Note: the PDK is modified. The flow below ran on ASAP7 with modified .lib files, in which the cells' delays, pin capacitances and power were randomly rescaled. The results are therefore not those of the original ASAP7. The other PDK files (.lef, .gds, wire RC) are unchanged.

$ cat src/rtl/riscv_pkg.sv
// Shared RISC-V definitions: control-unit opcodes, fetch FSM states
// and the canonical NOP encoding.
package riscv_pkg;

    localparam logic [6:0] OP_R    = 7'b0110011;
    localparam logic [6:0] OP_LW   = 7'b0000011;
    localparam logic [6:0] OP_SW   = 7'b0100011;
    localparam logic [6:0] OP_BEQ  = 7'b1100011;
    localparam logic [6:0] OP_ADDI = 7'b0010011;

    localparam logic [31:0] INST_NOP = 32'h0000_0013;

    typedef enum logic [1:0] {
        S_REQ   = 2'd0,
        S_WAIT  = 2'd1,
        S_HOLD  = 2'd2,
        S_FAULT = 2'd3
    } fetch_state_t;

endpackage

$ cat src/rtl/fetch_unit.sv
// Instruction fetch stage: PC, one-outstanding imem fetch, redirect squash.
// Optional misaligned-target fault with `define FETCH_ALIGN_CHECK_EN.
module fetch_unit
    import riscv_pkg::*;
#(
    parameter int unsigned     XLEN     = 32,
    parameter logic [XLEN-1:0] RESET_PC = '0
) (
    input  logic            clk,
    input  logic            reset,
    output logic            imem_req_valid,
    input  logic            imem_req_ready,
    output logic [XLEN-1:0] imem_req_addr,
    input  logic            imem_rsp_valid,
    input  logic [XLEN-1:0] imem_rsp_data,
    output logic            inst_valid,
    input  logic            inst_ready,
    output logic [XLEN-1:0] inst,
    output logic [XLEN-1:0] inst_pc,
    input  logic            redirect,
    input  logic [XLEN-1:0] redirect_pc,
    output logic            fetch_fault
);

    localparam logic [XLEN-1:0] PC_STEP = XLEN'(4);

    fetch_state_t    state;
    logic [XLEN-1:0] pc;
    logic            drop;
    logic [XLEN-1:0] target;

`ifdef FETCH_ALIGN_CHECK_EN
    logic misaligned;
    logic fault;

    // Keep the raw target; low bits decide whether we fault.
    assign target      = redirect_pc;
    assign misaligned  = redirect & (redirect_pc[1:0] != 2'b00);
    assign fetch_fault = fault;
`else
    // Low bits are simply cleared, so fetches stay word aligned.
    assign target      = redirect_pc & ~XLEN'(3);
    assign fetch_fault = 1'b0;
`endif

    // Request is held off during reset even though state resets to S_REQ.
    assign imem_req_valid = (state == S_REQ) & ~reset;
    assign imem_req_addr  = pc;

    // Fetch FSM; redirect outranks every other event in a cycle.
    always_ff @(posedge clk or posedge reset) begin
        if (reset) begin
            state      <= S_REQ;
            pc         <= RESET_PC;
            drop       <= 1'b0;
            inst_valid <= 1'b0;
            inst       <= '0;
            inst_pc    <= '0;
`ifdef FETCH_ALIGN_CHECK_EN
            fault      <= 1'b0;
`endif
        end else begin
            unique case (state)
                S_REQ: begin
                    if (redirect) begin
                        pc <= target;
                        if (imem_req_ready) begin
                            state <= S_WAIT;
                            drop  <= 1'b1;
                        end
                    end else if (imem_req_ready) begin
                        state <= S_WAIT;
                    end
                end
                S_WAIT: begin
                    if (redirect) begin
                        pc <= target;
                        if (imem_rsp_valid) begin
                            state <= S_REQ;
                            drop  <= 1'b0;
                        end else begin
                            drop  <= 1'b1;
                        end
                    end else if (imem_rsp_valid) begin
                        if (drop) begin
                            drop  <= 1'b0;
                            state <= S_REQ;
                        end else begin
                            inst       <= imem_rsp_data;
                            inst_pc    <= pc;
                            pc         <= pc + PC_STEP;
                            inst_valid <= 1'b1;
                            state      <= S_HOLD;
                        end
                    end
                end
                S_HOLD: begin
                    if (redirect) begin
                        pc         <= target;
                        inst_valid <= 1'b0;
                        state      <= S_REQ;
                    end else if (inst_ready) begin
                        inst_valid <= 1'b0;
                        state      <= S_REQ;
                    end
                end
                S_FAULT: begin
                    state <= S_FAULT;
                end
            endcase
`ifdef FETCH_ALIGN_CHECK_EN
            // A bad target parks the unit until reset; late responses are ignored.
            if (state != S_FAULT && misaligned) begin
                state      <= S_FAULT;
                inst_valid <= 1'b0;
                drop       <= 1'b0;
                fault      <= 1'b1;
            end
`endif
        end
    end

endmodule

$ cat config.mk
export PLATFORM = asap7
export DESIGN_NAME = fetch_unit
export DESIGN_NICKNAME = d
export VERILOG_FILES = /design/src/rtl/riscv_pkg.sv /design/src/rtl/fetch_unit.sv
export SDC_FILE = /design/constraint.sdc
export NUM_CORES = 1
export LEC_CHECK = 0
export BC_NLDM_LIB_FILES = /design/modified/asap7sc7p5t_AO_RVT_FF_nldm_211120.lib /design/modified/asap7sc7p5t_INVBUF_RVT_FF_nldm_220122.lib /design/modified/asap7sc7p5t_OA_RVT_FF_nldm_211120.lib /design/modified/asap7sc7p5t_SIMPLE_RVT_FF_nldm_211120.lib /design/modified/asap7sc7p5t_SEQ_RVT_FF_nldm_220123.lib
export BUFFER_PORTS_ARGS = -buffer_cell BUFx2_ASAP7_75t_R
export CORE_MARGIN = 3
export CORE_UTILIZATION = 59
export CORNER = BC
export CTS_BUF_LIST = BUFx8_ASAP7_75t_R
export DETAILED_ROUTE_END_ITERATION = 8
export PLACE_DENSITY = 0.89
export SYNTH_ARGS = -nofsm -noshare
export SYNTH_HDL_FRONTEND = slang
export SYNTH_SLANG_ARGS = --single-unit
$ cat constraint.sdc
# times in ps, capacitances in fF
create_clock -name clk -period 905 [get_ports clk]
set_input_delay 45.25 -clock clk [delete_from_list [all_inputs] [get_ports clk]]
set_output_delay 45.25 -clock clk [all_outputs]
set_load 1 [all_outputs]
$ cat asap7_excerpts/config.mk
# Some lines of asap7/config.mk
# The design's config.mk overrides what is set with ?=.
export DONT_USE_CELLS          = *x1p*_ASAP7* *xp*_ASAP7*
export DONT_USE_CELLS          += SDF* ICG*
export IO_PLACER_H             ?= M4
export IO_PLACER_V             ?= M5
export PLACE_DENSITY ?= 0.60
export MIN_ROUTING_LAYER       ?= M2
export MIN_CLK_ROUTING_LAYER   ?= M4
export MAX_ROUTING_LAYER       ?= M7
$ cat asap7_excerpts/tech.lef
# Some lines of asap7/lef/asap7_tech_1x_201209.lef
LAYER M1
  TYPE ROUTING ;
  DIRECTION VERTICAL ;
  PITCH 0.036 ;
  WIDTH 0.018 ;
END M1
LAYER M2
  TYPE ROUTING ;
  DIRECTION HORIZONTAL ;
  WIDTH 0.018 ;
  PITCH 0.045 0.036 ;
END M2
LAYER M3
  TYPE ROUTING ;
  DIRECTION VERTICAL ;
  PITCH 0.036 ;
  WIDTH 0.018 ;
END M3
LAYER M4
  TYPE ROUTING ;
  DIRECTION HORIZONTAL ;
  PITCH 0.048 ;
  WIDTH 0.024 ;
END M4
LAYER M5
  TYPE ROUTING ;
  DIRECTION VERTICAL ;
  PITCH 0.048 ;
  WIDTH 0.024 ;
END M5
LAYER M6
  TYPE ROUTING ;
  DIRECTION HORIZONTAL ;
  PITCH 0.064 ;
  WIDTH 0.032 ;
END M6
LAYER M7
  TYPE ROUTING ;
  DIRECTION VERTICAL ;
  PITCH 0.064 ;
  WIDTH 0.032 ;
  TYPE ROUTING ;
  DIRECTION VERTICAL ;
END M7
# Some lines of asap7/lef/asap7sc7p5t_28_R_1x_220121a.lef
SITE asap7sc7p5t
  CLASS CORE ;
  SIZE 0.054 BY 0.270 ;
END asap7sc7p5t
$ cat asap7_excerpts/setRC.tcl
# Some lines of asap7/setRC.tcl
# kohm/um and fF/um, for estimates until the routed wires are extracted.
set_layer_rc -layer M2 -resistance 4.62311E-02 -capacitance 1.84542E-01
set_layer_rc -layer M3 -resistance 3.63251E-02 -capacitance 1.53955E-01
set_layer_rc -layer M4 -resistance 2.03083E-02 -capacitance 1.89434E-01
set_layer_rc -layer M5 -resistance 1.93005E-02 -capacitance 1.71593E-01
set_layer_rc -layer M6 -resistance 1.18619E-02 -capacitance 1.76146E-01
set_layer_rc -layer M7 -resistance 1.25311E-02 -capacitance 1.47030E-01
set_wire_rc -signal -resistance 3.23151E-02 -capacitance 1.73323E-01
set_wire_rc -clock -resistance 5.13971E-02 -capacitance 1.44549E-01
$ cat asap7_excerpts/modified/cells.lib
/* modified .lib (not the original values) */
/* Excerpt of the modified library that the flow read. It holds, for a selection of cell families,
   the type with the most total area after synthesis of run 1. It also covers part of the worst
   setup path after layout of run 1. Delay tables are given for some arcs of that path, cut to the
   rows and columns near its slews and loads. Where several tables fit an arc's edges, the slowest
   sets its delay; tables that set no delay on this path are left out. Further tables are examples,
   with their first few index points only. All files have the units and conditions of the first.
   Other cells, attributes and tables are omitted. */
/* /design/modified/asap7sc7p5t_AO_RVT_FF_nldm_211120.lib (modified) */
library (asap7sc7p5t_AO_RVT_FF_nldm_211120) {
  delay_model : table_lookup;
  capacitive_load_unit (1,ff);
  leakage_power_unit : "1pW";
  time_unit : "1ps";
  voltage_unit : "1V";
  nom_voltage : 0.77;
  lu_table_template (delay_template_7x7_x1) {
    variable_1 : input_net_transition;
    variable_2 : total_output_net_capacitance;
  }
  power_lut_template (power_template_7x7_x1) {
    variable_1 : input_transition_time;
    variable_2 : total_output_net_capacitance;
  }
  cell (AO21x1_ASAP7_75t_R) {
    area : 0.08748;
    leakage_power () {
      value : 85.2957;
    }
    pin (Y) {
      direction : output;
      function : "(A1 * A2) + (B)";
      max_capacitance : 46.08;
      timing () {
        related_pin : "A1";
        timing_sense : positive_unate;
        timing_type : combinational;
        cell_rise (delay_template_7x7_x1) {
          index_1 ("5, 10");
          index_2 ("0.72, 1.44");
          values ( \
            "19.0735, 22.5922", \
            "20.4316, 23.956" \
          );
        }
      }
      internal_power () {
        related_pin : "B";
        when : "(!A1 * !A2)";
        rise_power (power_template_7x7_x1) {
          index_1 ("5, 10");
          index_2 ("0.72, 1.44, 2.88");
          values ( \
            "0.137019, 0.143465, 0.149056", \
            "0.13044, 0.135744, 0.14153" \
          );
        }
      }
    }
    pin (A1) {
      direction : input;
      capacitance : 0.582808;
    }
    pin (A2) {
      direction : input;
      capacitance : 0.596123;
    }
    pin (B) {
      direction : input;
      capacitance : 0.596395;
    }
  }
}
/* /design/modified/asap7sc7p5t_INVBUF_RVT_FF_nldm_220122.lib (modified) */
library (asap7sc7p5t_INVBUF_RVT_FF_nldm_211120) {
  lu_table_template (delay_template_7x7_x1) {
    variable_1 : input_net_transition;
    variable_2 : total_output_net_capacitance;
  }
  cell (BUFx2_ASAP7_75t_R) {
    area : 0.0729;
    leakage_power () {
      value : 137.426;
    }
    pin (Y) {
      direction : output;
      function : "A";
      max_capacitance : 92.16;
      timing () {
        related_pin : "A";
        timing_sense : positive_unate;
        timing_type : combinational;
        cell_rise (delay_template_7x7_x1) {
          index_1 ("5, 10, 20");
          index_2 ("1.44, 2.88, 5.76");
          values ( \
            "22.9711, 27.111, 34.452", \
            "25.7312, 29.8606, 37.206", \
            "30.6228, 34.7264, 42.0532" \
          );
        }
      }
    }
    pin (A) {
      direction : input;
      capacitance : 0.582812;
    }
  }
  cell (INVx1_ASAP7_75t_R) {
    area : 0.04374;
    leakage_power () {
      value : 46.6412;
    }
    pin (Y) {
      direction : output;
      function : "!A";
      max_capacitance : 46.08;
      timing () {
        related_pin : "A";
        timing_sense : negative_unate;
        timing_type : combinational;
        cell_rise (delay_template_7x7_x1) {
          index_1 ("5, 10");
          index_2 ("0.72, 1.44, 2.88");
          values ( \
            "6.17767, 8.52665, 13.1263", \
            "7.93568, 10.5269, 15.1058" \
          );
        }
      }
    }
    pin (A) {
      direction : input;
      capacitance : 0.806785;
    }
  }
}
/* /design/modified/asap7sc7p5t_OA_RVT_FF_nldm_211120.lib (modified) */
library (asap7sc7p5t_OA_RVT_FF_nldm_211120) {
  lu_table_template (delay_template_7x7_x1) {
    variable_1 : input_net_transition;
    variable_2 : total_output_net_capacitance;
  }
  power_lut_template (power_template_7x7_x1) {
    variable_1 : input_transition_time;
    variable_2 : total_output_net_capacitance;
  }
  cell (OA21x2_ASAP7_75t_R) {
    area : 0.10206;
    leakage_power () {
      value : 190.613;
    }
    pin (Y) {
      direction : output;
      function : "(A1 * B) + (A2 * B)";
      max_capacitance : 92.16;
      internal_power () {
        related_pin : "B";
        when : "(!A1 * A2)";
        rise_power (power_template_7x7_x1) {
          index_1 ("5, 10");
          index_2 ("1.44, 2.88, 5.76");
          values ( \
            "0.256476, 0.268345, 0.281571", \
            "0.249507, 0.260588, 0.274517" \
          );
        }
      }
    }
    pin (A1) {
      direction : input;
      capacitance : 0.686376;
    }
    pin (A2) {
      direction : input;
      capacitance : 0.719824;
    }
    pin (B) {
      direction : input;
      capacitance : 0.706316;
    }
  }
  cell (OA222x2_ASAP7_75t_R) {
    area : 0.17496;
    pin (Y) {
      direction : output;
      function : "(A1 * B1 * C1) + (A1 * B1 * C2) + (A1 * B2 * C1) + (A1 * B2 * C2) + (A2 * B1 * C1) + (A2 * B1 * C2) + (A2 * B2 * C1) + (A2 * B2 * C2)";
      max_capacitance : 92.16;
      timing () {
        related_pin : "B2";
        timing_sense : positive_unate;
        timing_type : combinational;
        when : "(!A1 * A2 * !B1 * !C1 * C2)";
        cell_rise (delay_template_7x7_x1) {
          index_1 ("160, 320");
          index_2 ("1.44, 2.88");
          values ( \
            "86.1173, 92.1657", \
            "106.334, 113.008" \
          );
        }
      }
    }
    pin (A1) {
      direction : input;
      capacitance : 0.724661;
    }
    pin (A2) {
      direction : input;
      capacitance : 0.676391;
    }
    pin (B1) {
      direction : input;
      capacitance : 0.675022;
    }
    pin (B2) {
      direction : input;
      capacitance : 0.624464;
    }
    pin (C1) {
      direction : input;
      capacitance : 0.678918;
    }
    pin (C2) {
      direction : input;
      capacitance : 0.641856;
    }
  }
}
/* /design/modified/asap7sc7p5t_SIMPLE_RVT_FF_nldm_211120.lib (modified) */
library (asap7sc7p5t_SIMPLE_RVT_FF_nldm_250407) {
  lu_table_template (delay_template_7x7) {
    variable_1 : input_net_transition;
    variable_2 : total_output_net_capacitance;
  }
  cell (AND2x2_ASAP7_75t_R) {
    area : 0.08748;
    pin (Y) {
      direction : output;
      function : "(A * B)";
      max_capacitance : 92.16;
      timing () {
        related_pin : "B";
        timing_sense : positive_unate;
        timing_type : combinational;
        cell_fall (delay_template_7x7) {
          index_1 ("20, 40, 80");
          index_2 ("23.04, 46.08, 92.16");
          values ( \
            "46.2032, 73.5572, 128.189", \
            "51.4345, 78.7879, 133.379", \
            "58.9282, 86.2614, 140.869" \
          );
        }
      }
    }
    pin (A) {
      direction : input;
      capacitance : 0.475043;
    }
    pin (B) {
      direction : input;
      capacitance : 0.484689;
    }
  }
  cell (AND3x1_ASAP7_75t_R) {
    area : 0.08748;
    cell_leakage_power : 59.3237;
    leakage_power () {
      value : 59.3237;
    }
    pin (Y) {
      direction : output;
      function : "(A * B * C)";
      max_capacitance : 46.08;
    }
    pin (A) {
      direction : input;
      capacitance : 0.54879;
    }
    pin (B) {
      direction : input;
      capacitance : 0.514455;
    }
    pin (C) {
      direction : input;
      capacitance : 0.54215;
    }
  }
  cell (NAND2x1_ASAP7_75t_R) {
    area : 0.08748;
    cell_leakage_power : 89.0878;
    leakage_power () {
      value : 89.0878;
    }
    pin (Y) {
      direction : output;
      function : "(!A) + (!B)";
      max_capacitance : 46.08;
      timing () {
        related_pin : "A";
        timing_sense : negative_unate;
        timing_type : combinational;
        cell_rise (delay_template_7x7) {
          index_1 ("80, 160, 320");
          index_2 ("11.52, 23.04, 46.08");
          values ( \
            "80.9914, 120.328, 198.477", \
            "109.471, 156.336, 235.27", \
            "150.179, 212.041, 307.279" \
          );
        }
      }
    }
    pin (A) {
      direction : input;
      capacitance : 1.06819;
    }
    pin (B) {
      direction : input;
      capacitance : 1.06974;
    }
  }
  cell (NOR2x1_ASAP7_75t_R) {
    area : 0.08748;
    cell_leakage_power : 43.1205;
    leakage_power () {
      value : 43.1205;
    }
    pin (Y) {
      direction : output;
      function : "(!A * !B)";
      max_capacitance : 46.08;
      timing () {
        related_pin : "A";
        timing_sense : negative_unate;
        timing_type : combinational;
        cell_fall (delay_template_7x7) {
          index_1 ("40, 80, 160");
          index_2 ("5.76, 11.52");
          values ( \
            "29.9675, 43.6113", \
            "39.1519, 55.9191", \
            "51.4132, 73.4674" \
          );
        }
      }
    }
    pin (A) {
      direction : input;
      capacitance : 0.926024;
    }
    pin (B) {
      direction : input;
      capacitance : 0.938561;
    }
  }
  cell (OR3x1_ASAP7_75t_R) {
    area : 0.08748;
    cell_leakage_power : 91.0084;
    leakage_power () {
      value : 91.0084;
    }
    pin (Y) {
      direction : output;
      function : "(A) + (B) + (C)";
      max_capacitance : 46.08;
      timing () {
        related_pin : "A";
        timing_sense : positive_unate;
        timing_type : combinational;
        cell_rise (delay_template_7x7) {
          index_1 ("5, 10");
          index_2 ("0.72, 1.44, 2.88");
          values ( \
            "13.78, 16.6512, 22.0328", \
            "15.7212, 18.5961, 23.988" \
          );
        }
      }
    }
    pin (A) {
      direction : input;
      capacitance : 0.529493;
    }
    pin (B) {
      direction : input;
      capacitance : 0.496681;
    }
    pin (C) {
      direction : input;
      capacitance : 0.523477;
    }
  }
  cell (TIEHIx1_ASAP7_75t_R) {
    area : 0.04374;
    cell_leakage_power : 1.37511;
    leakage_power () {
      value : 1.37511;
    }
    pin (H) {
      direction : output;
      function : "1";
    }
  }
}
/* /design/modified/asap7sc7p5t_SEQ_RVT_FF_nldm_220123.lib (modified) */
library (asap7sc7p5t_SEQ_RVT_FF_nldm_220123) {
  lu_table_template (delay_template_7x7) {
    variable_1 : input_net_transition;
    variable_2 : total_output_net_capacitance;
  }
  power_lut_template (passive_power_template_7x1) {
    variable_1 : input_transition_time;
  }
  cell (DFFASRHQNx1_ASAP7_75t_R) {
    area : 0.37908;
    leakage_power () {
      value : 156.35;
    }
    pin (QN) {
      direction : output;
      function : "IQN";
      max_capacitance : 46.08;
      timing () {
        related_pin : "CLK";
        timing_sense : non_unate;
        timing_type : rising_edge;
        cell_rise (delay_template_7x7) {
          index_1 ("20, 40, 80");
          index_2 ("5.76, 11.52, 23.04");
          values ( \
            "80.0927, 102.029, 142.885", \
            "85.3164, 107.244, 148.125", \
            "92.1534, 114.093, 154.886" \
          );
        }
      }
    }
    pin (CLK) {
      direction : input;
      capacitance : 0.503152;
      internal_power () {
        when : "(!D * !RESETN * !SETN * !QN)";
        rise_power (passive_power_template_7x1) {
          index_1 ("5, 10, 20");
          values ( \
            "0.431505, 0.425261, 0.419214" \
          );
        }
      }
    }
    pin (D) {
      direction : input;
      capacitance : 0.623429;
    }
    pin (RESETN) {
      direction : input;
      capacitance : 0.802909;
    }
    pin (SETN) {
      direction : input;
      capacitance : 1.16446;
    }
    ff (IQN,IQNN) {
      clear : "!SETN";
      clocked_on : "CLK";
      next_state : "!D";
      preset : "!RESETN";
    }
  }
}
# results with the modified .lib
* Word-level counts from Yosys, hierarchy flattened
Cells that the tools add are included.
** Storage, ports and cells
- Bits in registers :: 100
- Latch bits :: 0
- Memory bits (writable) :: 0
- ROM bits :: 0
- Input bits :: 70
- Output and inout port bits :: 99
- Word-level logic and storage cells :: 58
- Memories kept :: 0
** Operators by class
- Add/subtract/negate cells :: 1
- Multipliers :: 0
- Divide/modulo/power cells :: 0
- $lt $le $gt $ge :: 0
- Equality and inequality tests :: 12
- Shifts and indexed selects :: 0
- Mux-type cells :: 25
- Bitwise gates (word level) :: 4
- Reduce and logical (&&, ||, !) cells :: 10
** Operator list (count)
- $mux W32 :: 4
- $pmux W32 S2 :: 1
- $add A32 B3 Y32 const B :: 1
- $mux W2 :: 7
- $reduce_and A4 Y1 :: 3
- $mux W1 :: 10
- $ne A2 B2 Y1 const B :: 5
- $ne A3 B3 Y1 const B :: 3
- $pmux W2 S4 :: 1
- $reduce_bool A2 Y1 :: 3
- $reduce_and A5 Y1 :: 1
- $eq A2 B2 Y1 const B :: 2
- $pmux W1 S2 :: 2
- $not A1 Y1 :: 3
- $reduce_and A3 Y1 :: 1
- $eq A2 B1 Y1 const B :: 1
- $logic_not A2 Y1 :: 1
- $ne A2 B1 Y1 const B :: 1
- $reduce_or A2 Y1 :: 1
- $and A1 B1 Y1 :: 1

* Depth between registers and ports, before layout
Gate-level depths: netlist of run 1.
- Depth after elaboration :: 5
- Gate-level depth with buffers :: 8
- Gate-level depth less buffers :: 5

* Worst setup path before layout of run 1
No wires, ideal clock.
- Kind :: input -> output
- Start :: in reset
- End :: out imem_req_valid
- Arrival :: 331.1 ps
- Data required time :: 859.8 ps
- Setup slack :: 528.7 ps
- Stages on the path :: 2
- Buffers on the path :: 0
- Cells stage by stage :: INVx1 -> AND3x1
** Between the ends
- Longest elaborated chain between the ends :: 2
** Ends and longest elaborated chain
- from (decl) :: line fetch_unit.sv:10 : input logic reset,
- $not A1 Y1 :: line fetch_unit.sv:47 : assign imem_req_valid = (state == S_REQ) & ~reset;
- $and A1 B1 Y1 :: line fetch_unit.sv:47
- to (decl) :: line fetch_unit.sv:11 : output logic imem_req_valid,
Every way passes these cells.

* Worst setup path after layout of run 1
- Start :: reg state[0]
- End :: reg pc[15], in the netlist imem_req_addr[15]
** Between the ends
- Longest elaborated chain between the ends :: 4
- Elaborated cells on any way between the ends :: 10
- Classes of those cells :: eq/ne: 5; mux: 1; reduce/logical: 4
** Ends and longest elaborated chain
- from (decl) :: line fetch_unit.sv:27 : fetch_state_t state;
- from (signal assigned) :: line fetch_unit.sv:53 : state <= S_REQ;
- from (signal assigned) :: line fetch_unit.sv:68 : state <= S_WAIT;
- from (signal assigned) :: line fetch_unit.sv:72 : state <= S_WAIT;
- $eq A2 B2 Y1 or $logic_not A2 Y1 (tied branches) :: line fetch_unit.sv:63 : unique case (state)
- $reduce_or A2 Y1 (no source line)
- $ne A2 B1 Y1 (no source line) or $reduce_bool A2 Y1 (tied branches)
- $reduce_and A4 Y1 (no source line)
- to (signal assigned) :: line fetch_unit.sv:66 : pc <= target;
- to (signal assigned) :: line fetch_unit.sv:77 : pc <= target;
- to (signal assigned) :: line fetch_unit.sv:91 : pc <= pc + PC_STEP;
- to (decl) :: line fetch_unit.sv:28 : logic [XLEN-1:0] pc;
Parallel ways exist; a longest one is shown, timed or not.
A chain may end at the register's enable or synchronous reset.

* Use of the excerpt's cells after synthesis of run 1
** Instances and area
- DFFASRHQNx1 :: count 96, area 36.392 sq um
- OA21x2 :: count 72, area 7.348 sq um
- AO21x1 :: count 62, area 5.424 sq um
- INVx1 :: count 110, area 4.811 sq um
- OR3x1 :: count 45, area 3.937 sq um
- BUFx2 :: count 33, area 2.406 sq um
- AND3x1 :: count 25, area 2.187 sq um
- AND2x2 :: count 9, area 0.787 sq um
- NOR2x1 :: count 9, area 0.787 sq um
- NAND2x1 :: count 8, area 0.700 sq um
- OA222x2 :: count 1, area 0.175 sq um
- TIEHIx1 :: count 1, area 0.044 sq um
- types not in the excerpt (18) :: count 85, area 10.177 sq um
- all cells :: count 556, area 75.174 sq um

* Slew, load and delay along the final worst setup path of run 1
Extracted parasitics: loads include the wires, and delays are computed at the effective capacitance, not at the whole load.
** Launch
- Kind :: register -> register
- Launch clock arrival :: 80.0 ps
** Arcs
- DFFASRHQNx1 :: arc CLK to QN, edges rise to rise, wire delay to the input 0.0 ps, input transition 25.8 ps, fanout 8, load capacitance 7.67 fF, arc delay 88.6 ps
- NOR2x1 :: arc A to Y, edges rise to fall, wire delay to the input 0.5 ps, input transition 74.9 ps, fanout 7, load capacitance 6.42 fF, arc delay 39.3 ps
- AND2x2 :: arc B to Y, edges fall to fall, wire delay to the input 1.2 ps, input transition 50.8 ps, fanout 72, load capacitance 54.42 fF, arc delay 78.6 ps
- NAND2x1 :: arc A to Y, edges fall to rise, wire delay to the input 2.4 ps, input transition 160.5 ps, fanout 34, load capacitance 30.31 fF, arc delay 175.2 ps
- OA222x2 :: arc B2 to Y, edges rise to rise, wire delay to the input 2.0 ps, input transition 278.6 ps, fanout 1, load capacitance 0.71 fF, arc delay 97.8 ps
** At the end point
- Arrival :: 565.7 ps
- Data required time :: 970.1 ps
- Setup slack :: 404.4 ps

# results with the modified .lib
==> key figures, run 1 <==
Outcome
  • Outcome: complete, no violations

Timing
  • Final setup vio count: 0
  • Worst Skew: 4.63 ps
  • Final-report max-slew violation count: 0
  • Worst-margin pin slew: 282 ps
  • Setup TNS: 0 ps
  • RSZ-0062 raised after global routing: no
  • Fin Hold WS: 3.21 ps
  • Max Clock Freq: 2.00 GHz
  • Final Hold Fails: 0
  • Crit path time final: 501 ps
  • Worst slew margin: 0.120
  • Final Cycle Share: 0.553

Setup path
  • Slowest Stage Delay on Critical Path: 175 ps
  • Crit start category: register
  • Critical path's slowest cell: NAND2x1
  • Setup crit end kind: register
  • Largest delay share family, worst path: simple AND/OR/NAND/NOR gates
  • Worst R2R Path Depth: 4
  • Worst path required time: 970 ps
  • WS Path Type: register to register
  • Critical Path, Cell by Cell: NOR2x1 > AND2x2 > NAND2x1 > OA222x2
  • Worst path depth: 4
  • Critical path buffers and inverters: 0
  • Worst Path Max Fanout: 72
  • Worst Path Arrival: 566 ps

CTS
  • H-tree levels: 3
  • Longest Clk Path Bufs: 2
  • CTS Root Cell: BUFx8
  • TritonCTS Sinks: 96
  • CTS tree: built
  • Setup Buffers After CTS: 0
  • Worst-path clk slew: 26 ps
  • Cts bufs inserted: 9
  • Cts hold-fix bufs: 33
  • Worst skew pair latency: 80 ps
  • # resized after CTS: 0

Routing
  • DR iter-0 viols: 242
  • Vias per Instance: 7.09
  • ANT nets after route: 0
  • Drt pass-1 iters: 4
  • Routed length per placed instance: 2.37 um
  • Detailed-route wire length: 2160 um
  • DRC: 0
  • Via total after detailed routing: 6,437

Yosys
  • Yosys cell types: 30
  • Gate Count Post-Synth: 556
  • Yosys top cell by area: DFFASRHQNx1
  • Area of the mapped netlist: 75.2 um^2
  • Post-synth top area share: 0.484
  • Top cells by area, synth: DFFASRHQNx1, OA21x2, AO21x1
  • #FFs+latches synth: 96
  • Synth Warn #: 1
  • Register area share after synthesis: 0.484
  • Syn avg cell area: 0.135 um^2

Place
  • Placed Area: 90.8 um^2
  • PortBufs: 161
  • Cells after DPL: 858
  • Routability cong.: 0.598
  • HPWL Detailed: 1560 um

Global routing
  • Vias in the first global route: 5,944
  • Gr ovfl total: 0
  • Largest net degree at the start of global routing: 73
  • First-pass GRT wire length: 3240 um
  • Total track usage: 0.0849

Floorplanning
  • Die Y-Extent: 17.3 um
  • Initial Util: 0.620
  • Floorplan Core Area: 121 um^2
  • Cell Rows: 40
  • Die Area: 299 um^2
  • Chip Width: 17.3 um
  • # IOs: 169

Pwr
  • Pleak: 52.5 nW
  • PD cells: 11,000 nW/um^2
  • Peak supply drop: 6910 uV

Finish
  • Cell Count, Final, Fillers Out: 908
  • Nets: 893
  • Share of layout cells above drive strength 1: 0.378
  • Ant. Diodes: 0
  • Filler cells: 558
  • Design Area, Final: 95.4 um^2
  • Area delta synth->final: 26.9%

Hold path
  • Hold Path Class: input port to register
  • Hold path cells: 3

Job
  • Maxcap violations: 0
## final timing paths
check	endpoint	slack, ps	start
worst max-delay path	imem_req_addr[15]	404	state[0]
worst min-delay path	imem_req_addr[22]	3	redirect_pc[22]
worst max register to register	imem_req_addr[15]	404	state[0]
worst min register to register	imem_req_addr[8]	65	imem_req_addr[8]
max in group asynchronous	inst_pc[15]	716	reset
min in group asynchronous	inst[15]	10	reset
## registers in the layout, indices dropped and copies added, names as in the netlist
register / flops
inst: 32
imem_req_addr: 30
inst_pc: 30
state: 2
drop: 1
inst_valid: 1
## where the power goes
| part | total (mW) | switching (mW) | internal (mW) |
|---|---|---|---|
| sequential | 0.421 | 0.0551 | 0.366 |
| clock | 0.123 | 0.0605 | 0.0628 |
| combinational | 0.507 | 0.221 | 0.286 |
| total | 1.05 | 0.337 | 0.714 |
## cell families after synthesis
group | synth area share
AOI/OAI and AO/OA | 0.254
buffers and inverters | 0.104
DFF | 0.484
other | 0.00116
and+or+nand+nor | 0.157
## cell usage in the layout (no fill, tap or decap), types with 6 or more instances in the layout
master | synthesis | routed
AO22x1 | 11 | 11
AND3x1 | 25 | 25
BUFx2 | 33 | 195
TIEHIx1 | 1 | 96
INVx1 | 110 | 109
AO21x1 | 62 | 62
NOR2x1 | 9 | 9
OA211x2 | 8 | 8
OR3x1 | 45 | 45
NAND2x1 | 8 | 7
OA21x2 | 72 | 72
OR4x1 | 6 | 6
AND2x2 | 9 | 9
DFFASRHQNx1 | 96 | 96
BUFx8 | 0 | 9
OR2x2 | 6 | 6
OR5x1 | 9 | 9
## Yosys cell counts
| library cell | n |
|---|---|
| BUFx2 | 33 |
| AND2x2 | 9 |
| OA21x2 | 72 |
| OR3x1 | 45 |
| AOI211x1 | 5 |
| BUFx3 | 7 |
| OR2x2 | 6 |
| OA22x2 | 1 |
| TIEHIx1 | 1 |
| AO21x1 | 62 |
| TIELOx1 | 1 |
| NOR2x1 | 9 |
| AO22x1 | 11 |
| OR5x1 | 9 |
| AND5x1 | 4 |
| AO221x1 | 5 |
| OAI22x1 | 1 |
| OA211x2 | 8 |
| NOR3x1 | 2 |
| AOI21x1 | 4 |
| OAI21x1 | 5 |
| DFFASRHQNx1 | 96 |
| OR4x1 | 6 |
| OA222x2 | 1 |
| NAND2x1 | 8 |
| AO32x1 | 5 |
| INVx1 | 110 |
| AND3x1 | 25 |
| AND4x1 | 4 |
| AO211x2 | 1 |
## tightest hold or removal path, stage by stage
cell and delay, ps:
BUFx2 18, OR3x1 26, AND3x1 14
## area by class of cell
| cell class | count | area [um^2] | area share |
|---|---|---|---|
| inverters | 110 | 4.83 | 0.0506 |
| clock inverters | 7 | 0.525 | 0.00550 |
| clock buffers | 9 | 1.57 | 0.0165 |
| multi-input cells | 308 | 30.9 | 0.324 |
| flip-flops and latches | 96 | 36.4 | 0.382 |
| repair buffers | 197 | 14.4 | 0.151 |
| tie cells | 101 | 4.42 | 0.0463 |
| well taps | 80 | 2.33 | 0.0245 |
## through the flow
stage / worst slack (ps) / power, mW / utilization
2_1_floorplan: 529 / 0.783 / -
3_3_place_gp: 414 / 0.921 / 0.749
3_5_place_dp: 399 / 0.931 / 0.749
4_1_cts: 398 / 1.05 / 0.786
5_1_grt: 385 / 1.09 / 0.786
6_report: 404 / 1.05 / 0.786
## per-layer routing
| metal | track usage | up-vias | share of wire | wire length (um) |
|---|---|---|---|---|
| M7 | 0 | - | 0 | 0 |
| M6 | 0 | 0 | 0 | 0 |
| M5 | 0.0492 | 0 | 0.094 | 202 |
| M4 | 0.0472 | 131 | 0.15 | 328 |
| M3 | 0.168 | 601 | 0.48 | 1040 |
| M2 | 0.154 | 3391 | 0.27 | 587 |
| M1 | - | 2314 | - | - |
Note: power is estimated with default switching activity, not from simulation.
==> run 2, diff against run 1 <==
Settings changed: ABC_AREA from default to 1, CORE_UTILIZATION 59 to 56, PLACE_DENSITY 0.89 to 0.84.
Clock period 905 ps to 520 ps, I/O delays scaled along.
# results with the modified .lib
==> run 2 against run 1 <==
Worst hold slack improved by 0.52 ps. Utilization decreased by 3.5 points. Clock skew increased by 0.80 ps. Critical path type unchanged. Critical endpoint is now inst[16]. Largest cell class is now multi-input combinational cells.
==> key figures, run 2 <==
Floorplanning
  • Die Y-Extent: 18.6 um (+7.7%)
  • Floorplan Core Area: 153 um^2 (+26%)
  • Cell Rows: 45 (+13%)
  • Die Area: 347 um^2 (+16%)
  • Chip Width: 18.6 um (+7.7%)
  • # IOs: 169 (unchanged)
  • Initial Util: 0.583 (-0.0364)

Finish
  • Max reg flops: 32 (unchanged)
  • Most frequent cells in the layout: BUFx2, NOR2x1, INVx1
  • Nets: 1,145 (+28%)
  • Filler cells: 806 (+44%)
  • Top reg by flops: inst
  • Ant. Diodes: 0 (unchanged)
  • Area delta synth->final: 28.8%
  • Final core utilization: 0.751 (-0.0351)
  • Share of layout cells above drive strength 1: 0.331 (-0.0465)
  • Commonest non-fill, non-tap cell in the layout: BUFx2

Setup path
  • Crit start category: register
  • WS Path Type: register to register
  • Setup crit end kind: register
  • Worst Path Arrival: 426 ps (-140 ps)
  • Worst Path Max Fanout: 84 (+17%)
  • Worst path required time: 582 ps (-388 ps)
  • FF-to-FF setup slack: 156 ps (-248 ps)

Yosys
  • Ys flop type: DFFASRHQNx1
  • Post-synth top area share: 0.408 (-0.0760)
  • Gate Count Post-Synth: 728 (+31%)
  • Register area share after synthesis: 0.408 (-0.0760)
  • Top cells by area, synth: DFFASRHQNx1, NOR2x1, INVx1
  • Area of the mapped netlist: 89.2 um^2 (+19%)
  • Yosys cell types: 26 (-13%)
  • Synth top cells by count: NOR2x1, INVx1, DFFASRHQNx1
  • Most common cell in the netlist: NOR2x1
  • #FFs+latches synth: 96 (unchanged)
  • Syn avg cell area: 0.122 um^2 (-9.4%)
  • Ys async rst share: 1.00 (unchanged)
  • Synth Warn #: 1 (unchanged)
  • Yosys top cell by area: DFFASRHQNx1

Global routing
  • Gr ovfl total: 0 (unchanged)
  • Total track usage: 0.0751 (-0.00973)
  • First-pass GRT wire length: 3310 um (+2.1%)
  • Vias in the first global route: 6,271 (+5.5%)
  • Largest net degree at the start of global routing: 85 (+16%)

Timing
  • Final-report max-slew violation count: 0 (unchanged)
  • Fin Hold WS: 3.74 ps (+0.524 ps)
  • Final Cycle Share: 0.700 (+0.147)
  • Setup TNS: 0 ps (unchanged)
  • Max Clock Freq: 2.75 GHz (+38%)
  • Final setup vio count: 0 (unchanged)
  • Worst Skew: 5.43 ps (+0.799 ps)
  • Worst slew margin: 0.292 (+0.172)
  • Crit path time final: 364 ps (-137 ps)
  • Final Hold Fails: 0 (unchanged)
  • Worst-margin pin slew: 227 ps (-55.0 ps)
  • RSZ-0062 raised after global routing: no

CTS
  • Setup Buffers After CTS: 0 (unchanged)
  • Worst skew pair latency: 81 ps (about the same)
  • Cts bufs inserted: 9 (unchanged)
  • TritonCTS Sinks: 96 (unchanged)
  • H-tree levels: 3 (unchanged)
  • Longest Clk Path Bufs: 2 (unchanged)
  • CTS tree: built
  • Worst-path clk slew: 26 ps (about the same)
  • CTS Root Cell: BUFx8

Routing
  • Detailed-route wire length: 2200 um (+2.2%)
  • Drt pass-1 iters: 4 (unchanged)
  • Via total after detailed routing: 6,888 (+7.0%)
  • Routed length per placed instance: 1.88 um (-21%)
  • ANT nets after route: 0 (unchanged)
  • Vias per Instance: 5.89 (-17%)
  • DRC: 0 (unchanged)
  • DR iter-0 viols: 176 (-27%)

Hold path
  • Hold Path Class: input port to register

Pwr
  • Peak supply drop: 4930 uV (-29%)
  • PD cells: 18,400 nW/um^2 (+67%)
  • Pwr Total: 2.11 mW (+100%)
  • Pleak: 61.0 nW (+16%)

Job
  • Maxcap violations: 0 (unchanged)

Place
  • Routability cong.: 0.563 (-5.8%)
  • HPWL Detailed: 1670 um (+7.2%)
  • PortBufs: 161 (unchanged)

Outcome
  • Outcome: complete, no violations
==> run 2: cell count changes in the layout (fill, tap and decap cells not counted), moves of 17 or more <==
| cell | before | now |
|---|---|---|
| INVx1 | 109 | 154 |
| NOR3x1 | 2 | 25 |
| BUFx2 | 195 | 262 |
| AO21x2 | 0 | 50 |
| OR3x1 | 45 | 0 |
| AOI21x1 | 4 | 21 |
| NAND2x1 | 7 | 52 |
| OA21x2 | 72 | 2 |
| AO21x1 | 62 | 21 |
| NOR2x1 | 9 | 223 |
==> run 2: critical path, stage by stage, from the launching register on <==
cell	delay, ps
DFFASRHQNx1	80
INVx2	21
NOR2x2	18
NAND2x2	25
INVx2	10
AND3x4	39
BUFx6f	76
NOR2x1	11
AO21x2	21
==> run 2: path summary, 6_finish.rpt <==
path / startpoint / end / cells after the start
setup reg to reg: state[1] / inst[16] / 8
max in group asynchronous: reset / imem_req_addr[15] / 5
setup / recovery: state[1] / inst[16] / 8
min in group asynchronous: reset / inst_pc[7] / 4
hold / removal: redirect_pc[7] / imem_req_addr[7] / 5
hold reg to reg: imem_req_addr[3] / imem_req_addr[3] / 3
==> run 2: cell families (layout without fill, tap and decap cells) <==
| kind of cell | count (synthesis) | count (layout) | share of synthesized area |
|---|---|---|---|
| xor gates and xnor gates | 1 | 1 | 0.00180 |
| other | 2 | 101 | 0.000981 |
| and+or+nand+nor | 342 | 342 | 0.358 |
| buffers and inverters | 189 | 442 | 0.118 |
| AOI/OAI and AO/OA | 98 | 98 | 0.113 |
| DFF | 96 | 96 | 0.408 |
==> run 2: metal layers <==
layer / vias to the layer above / routed length, um / global-route usage
M1: 2746 / - / -
M2: 3578 / 765 / 0.160
M3: 470 / 997 / 0.144
M4: 92 / 302 / 0.0358
M5: 2 / 137 / 0.0290
M6: 0 / 0 / 0
M7: - / 0 / 0
==> run 2: repair_timing <==
| item | CTS | global route |
|---|---|---|
| hold buffers | 101 | 0 |
| hold endpoints to repair | 98 | 0 |
| resized for setup | 0 | 0 |
==> run 2: layout make-up <==
class	instances	area (um^2)	area share
Clock buffer	10	1.75	0.0152
Clock inverter	6	0.481	0.00419
Inverter	157	6.93	0.0603
Multi-Input combinational cell	441	42.3	0.368
Sequential cell	96	36.4	0.317
Tap cell	90	2.62	0.0229
Tie cell	101	4.42	0.0385
Timing Repair Buffer	269	19.9	0.174
==> run 2: through the flow <==
stage / instance area (um^2) / instances / setup slack [ps]
after CTS: 115 / 1170 / 167
after global placement: 105 / 1053 / 178
after floorplan: 93.5 / 827 / 162
after detailed placement: 105 / 1053 / 174
final: 115 / 1170 / 156
after global routing: 115 / 1170 / 154
==> run 2: report_power, final <==
group | switching, mW | internal, mW | total, mW
registers | 0.148 | 0.635 | 0.783
logic | 0.531 | 0.571 | 1.10
clock network | 0.104 | 0.120 | 0.224
==> run 3, diff against run 2 <==
Settings changed: ABC_AREA 1 to 0, CORE_UTILIZATION 56 to 55.
Clock period 520 ps to 369 ps, I/O delays scaled along.
# results with the modified .lib
==> run 3 against run 2 <==
Sequential share of layout area is 4.2 points higher. Maximum frequency is 5.8% higher. Sequential power is 30% higher. First-iteration DRC count is 38% higher. Non-clock buffer count is 7 higher. Global-route usage is 0.86 points higher. Critical path depth is 3 lower. Total power is 24% higher.
==> key figures, run 3 (synthesis gave the netlist of run 1 again) <==
Setup path
  • Critical path buffers and inverters: 0 (-3)
  • Critical Path, Cell by Cell: OR5x1 > OR3x1 > OR5x1 > OA211x2 > AOI211x1
  • Critical path's slowest cell: DFFASRHQNx1
  • Worst path required time: 428 ps (-154 ps)
  • Setup crit end kind: register
  • Worst Path Arrival: 403 ps (-23 ps)
  • Worst R2R Path Depth: 5 (-3)
  • FF-to-FF setup slack: 25 ps (-131 ps)
  • Largest delay share family, worst path: simple AND/OR/NAND/NOR gates
  • RR Startpoint: imem_req_addr[4]
  • CP most frequent cell: OR5x1
  • WS Path Type: register to register
  • Slowest Stage Delay on Critical Path: 73 ps (-7 ps)
  • Worst Path Max Fanout: 6 (-93%)
  • Crit start category: register
  • Critical R2R Capture: imem_req_addr[19]

Timing
  • Final-report max-slew violation count: 0 (unchanged)
  • Worst Slack Setup Final: 25.0 ps (-131 ps)
  • Worst-margin pin slew: 188 ps (-39.1 ps)
  • Worst Skew: 4.20 ps (-1.23 ps)
  • Final setup vio count: 0 (unchanged)
  • Setup TNS: 0 ps (unchanged)
  • Fin Hold WS: 3.45 ps (-0.283 ps)
  • Worst slew margin: 0.414 (+0.122)
  • RSZ-0062 raised after global routing: no
  • Final Cycle Share: 0.932 (+0.233)
  • Crit path time final: 344 ps (-19.8 ps)
  • Final Hold Fails: 0 (unchanged)
  • Max Clock Freq: 2.91 GHz (+5.8%)

Finish
  • Ant. Diodes: 0 (unchanged)
  • Top reg by flops: inst
  • Nets: 972 (-15%)
  • Filler cells: 610 (-24%)
  • Max reg flops: 32 (unchanged)
  • Area delta synth->final: 35.0%
  • Share of layout cells above drive strength 1: 0.430 (+0.0982)
  • Commonest non-fill, non-tap cell in the layout: BUFx2
  • Most frequent cells in the layout: BUFx2, INVx1, DFFASRHQNx1, TIEHIx1, OA21x2

Floorplanning
  • Initial Util: 0.568 (-0.0150)
  • Cell Rows: 42 (-6.7%)
  • Floorplan Core Area: 132 um^2 (-13%)
  • # IOs: 169 (unchanged)
  • Chip Width: 17.7 um (-5.0%)
  • Die Y-Extent: 17.7 um (-5.0%)
  • Die Area: 313 um^2 (-9.7%)

Routing
  • ANT nets after route: 0 (unchanged)
  • Routed length per placed instance: 2.25 um (+20%)
  • DR iter-0 viols: 243 (+38%)
  • Drt pass-1 iters: 4 (unchanged)
  • Via total after detailed routing: 6,705 (-2.7%)
  • DRC: 0 (unchanged)
  • Vias per Instance: 6.79 (+15%)
  • Detailed-route wire length: 2220 um (+0.86%)

CTS
  • H-tree levels: 3 (unchanged)
  • CTS tree: built
  • Worst skew pair latency: 78 ps (-3 ps)
  • Cts bufs inserted: 9 (unchanged)
  • Setup Buffers After CTS: 0 (unchanged)
  • TritonCTS Sinks: 96 (unchanged)
  • Longest Clk Path Bufs: 2 (unchanged)
  • CTS Root Cell: BUFx8
  • Worst-path clk slew: 23 ps (-3 ps)

Global routing
  • Vias in the first global route: 6,376 (+1.7%)
  • Gr ovfl total: 0 (unchanged)
  • First-pass GRT wire length: 3410 um (+3.1%)
  • Largest net degree at the start of global routing: 79 (-7.1%)
  • Total track usage: 0.0838 (+0.00864)

Place
  • PortBufs: 161 (unchanged)
  • DP Worst Slack: 29.7 ps (-144 ps)
  • HPWL Detailed: 1620 um (-3.2%)
  • Routability cong.: 0.554 (-1.6%)

Outcome
  • Outcome: complete, no violations

Pwr
  • Peak supply drop: 9160 uV (+86%)
  • Pleak: 59.3 nW (-2.9%)
  • PD cells: 25,700 nW/um^2 (+40%)

Hold path
  • Hold Path Class: input port to asynchronous set/reset pin

Job
  • Maxcap violations: 0 (unchanged)
==> run 3: cell count changes in the layout (fill, tap and decap cells not counted), sizes merged, moves of 6 or more <==
cell and change:
NAND2 -45, OA211 +8, NOR3 -23, BUF +7
OR4 +6, OR5 +9, OR3 +45, AOI21 -17
OA21 +70, INV -51, AO21 -9, NOR2 -215
AO22 +11
==> run 3: how the worst max path moves through the flow <==
stage,from,slack [ps],end,cells after the start
2_1_floorplan,reset,46,imem_req_valid,2
3_3_place_gp,imem_req_addr[2],36,imem_req_addr[19],5
3_5_place_dp,imem_req_addr[2],30,imem_req_addr[19],5
4_1_cts,imem_req_addr[2],28,imem_req_addr[19],5
5_1_grt,imem_req_addr[2],21,imem_req_addr[19],5
6_report,imem_req_addr[4],25,imem_req_addr[19],5
==> run 3: routing by layer <==
layer,GRT usage,wire length (um),vias up
M1,-,-,2468
M2,0.157,645,3488
M3,0.174,1100,617
M4,0.0334,296,130
M5,0.0443,176,2
M6,0,0,0
M7,0,0,-
==> run 3: timing repair <==
action / in CTS / in global routing
endpoints found under the hold margin: 80 / 1
hold buffers: 100 / 1
gates resized for setup: 0 / 0
endpoints found under the setup margin: 0 / 0
==> run 3: area by class of cell <==
| class | instances | area [um^2] | area share |
|---|---|---|---|
| flip-flops and latches | 96 | 36.4 | 0.359 |
| multi-input cells | 308 | 30.9 | 0.305 |
| repair buffers | 276 | 20.6 | 0.203 |
| inverters | 110 | 4.83 | 0.0476 |
| tie cells | 101 | 4.42 | 0.0435 |
| well taps | 84 | 2.45 | 0.0241 |
| clock buffers | 10 | 1.75 | 0.0172 |
| clock inverters | 2 | 0.117 | 0.00115 |
==> run 3: worst min-delay path, cell delays in order <==
cell and delay (ps):
BUFx2 19, BUFx2 24, BUFx2 26, INVx2 31
==> run 3: metrics by stage <==
step | power, mW | instance area [um^2] | instances | utilization
after global routing | 2.69 | 101 | 987 | 0.767
after CTS | 2.61 | 101 | 986 | 0.767
after global placement | 2.28 | 92.3 | 874 | 0.698
final | 2.61 | 101 | 987 | 0.767
after detailed placement | 2.30 | 92.3 | 874 | 0.698
after floorplan | 1.92 | 79.5 | 655 | -
==> run 3: power breakdown <==
group	internal, mW	total, mW	switching, mW
logic	0.730	1.30	0.570
clock network	0.157	0.283	0.126
registers	0.897	1.02	0.127
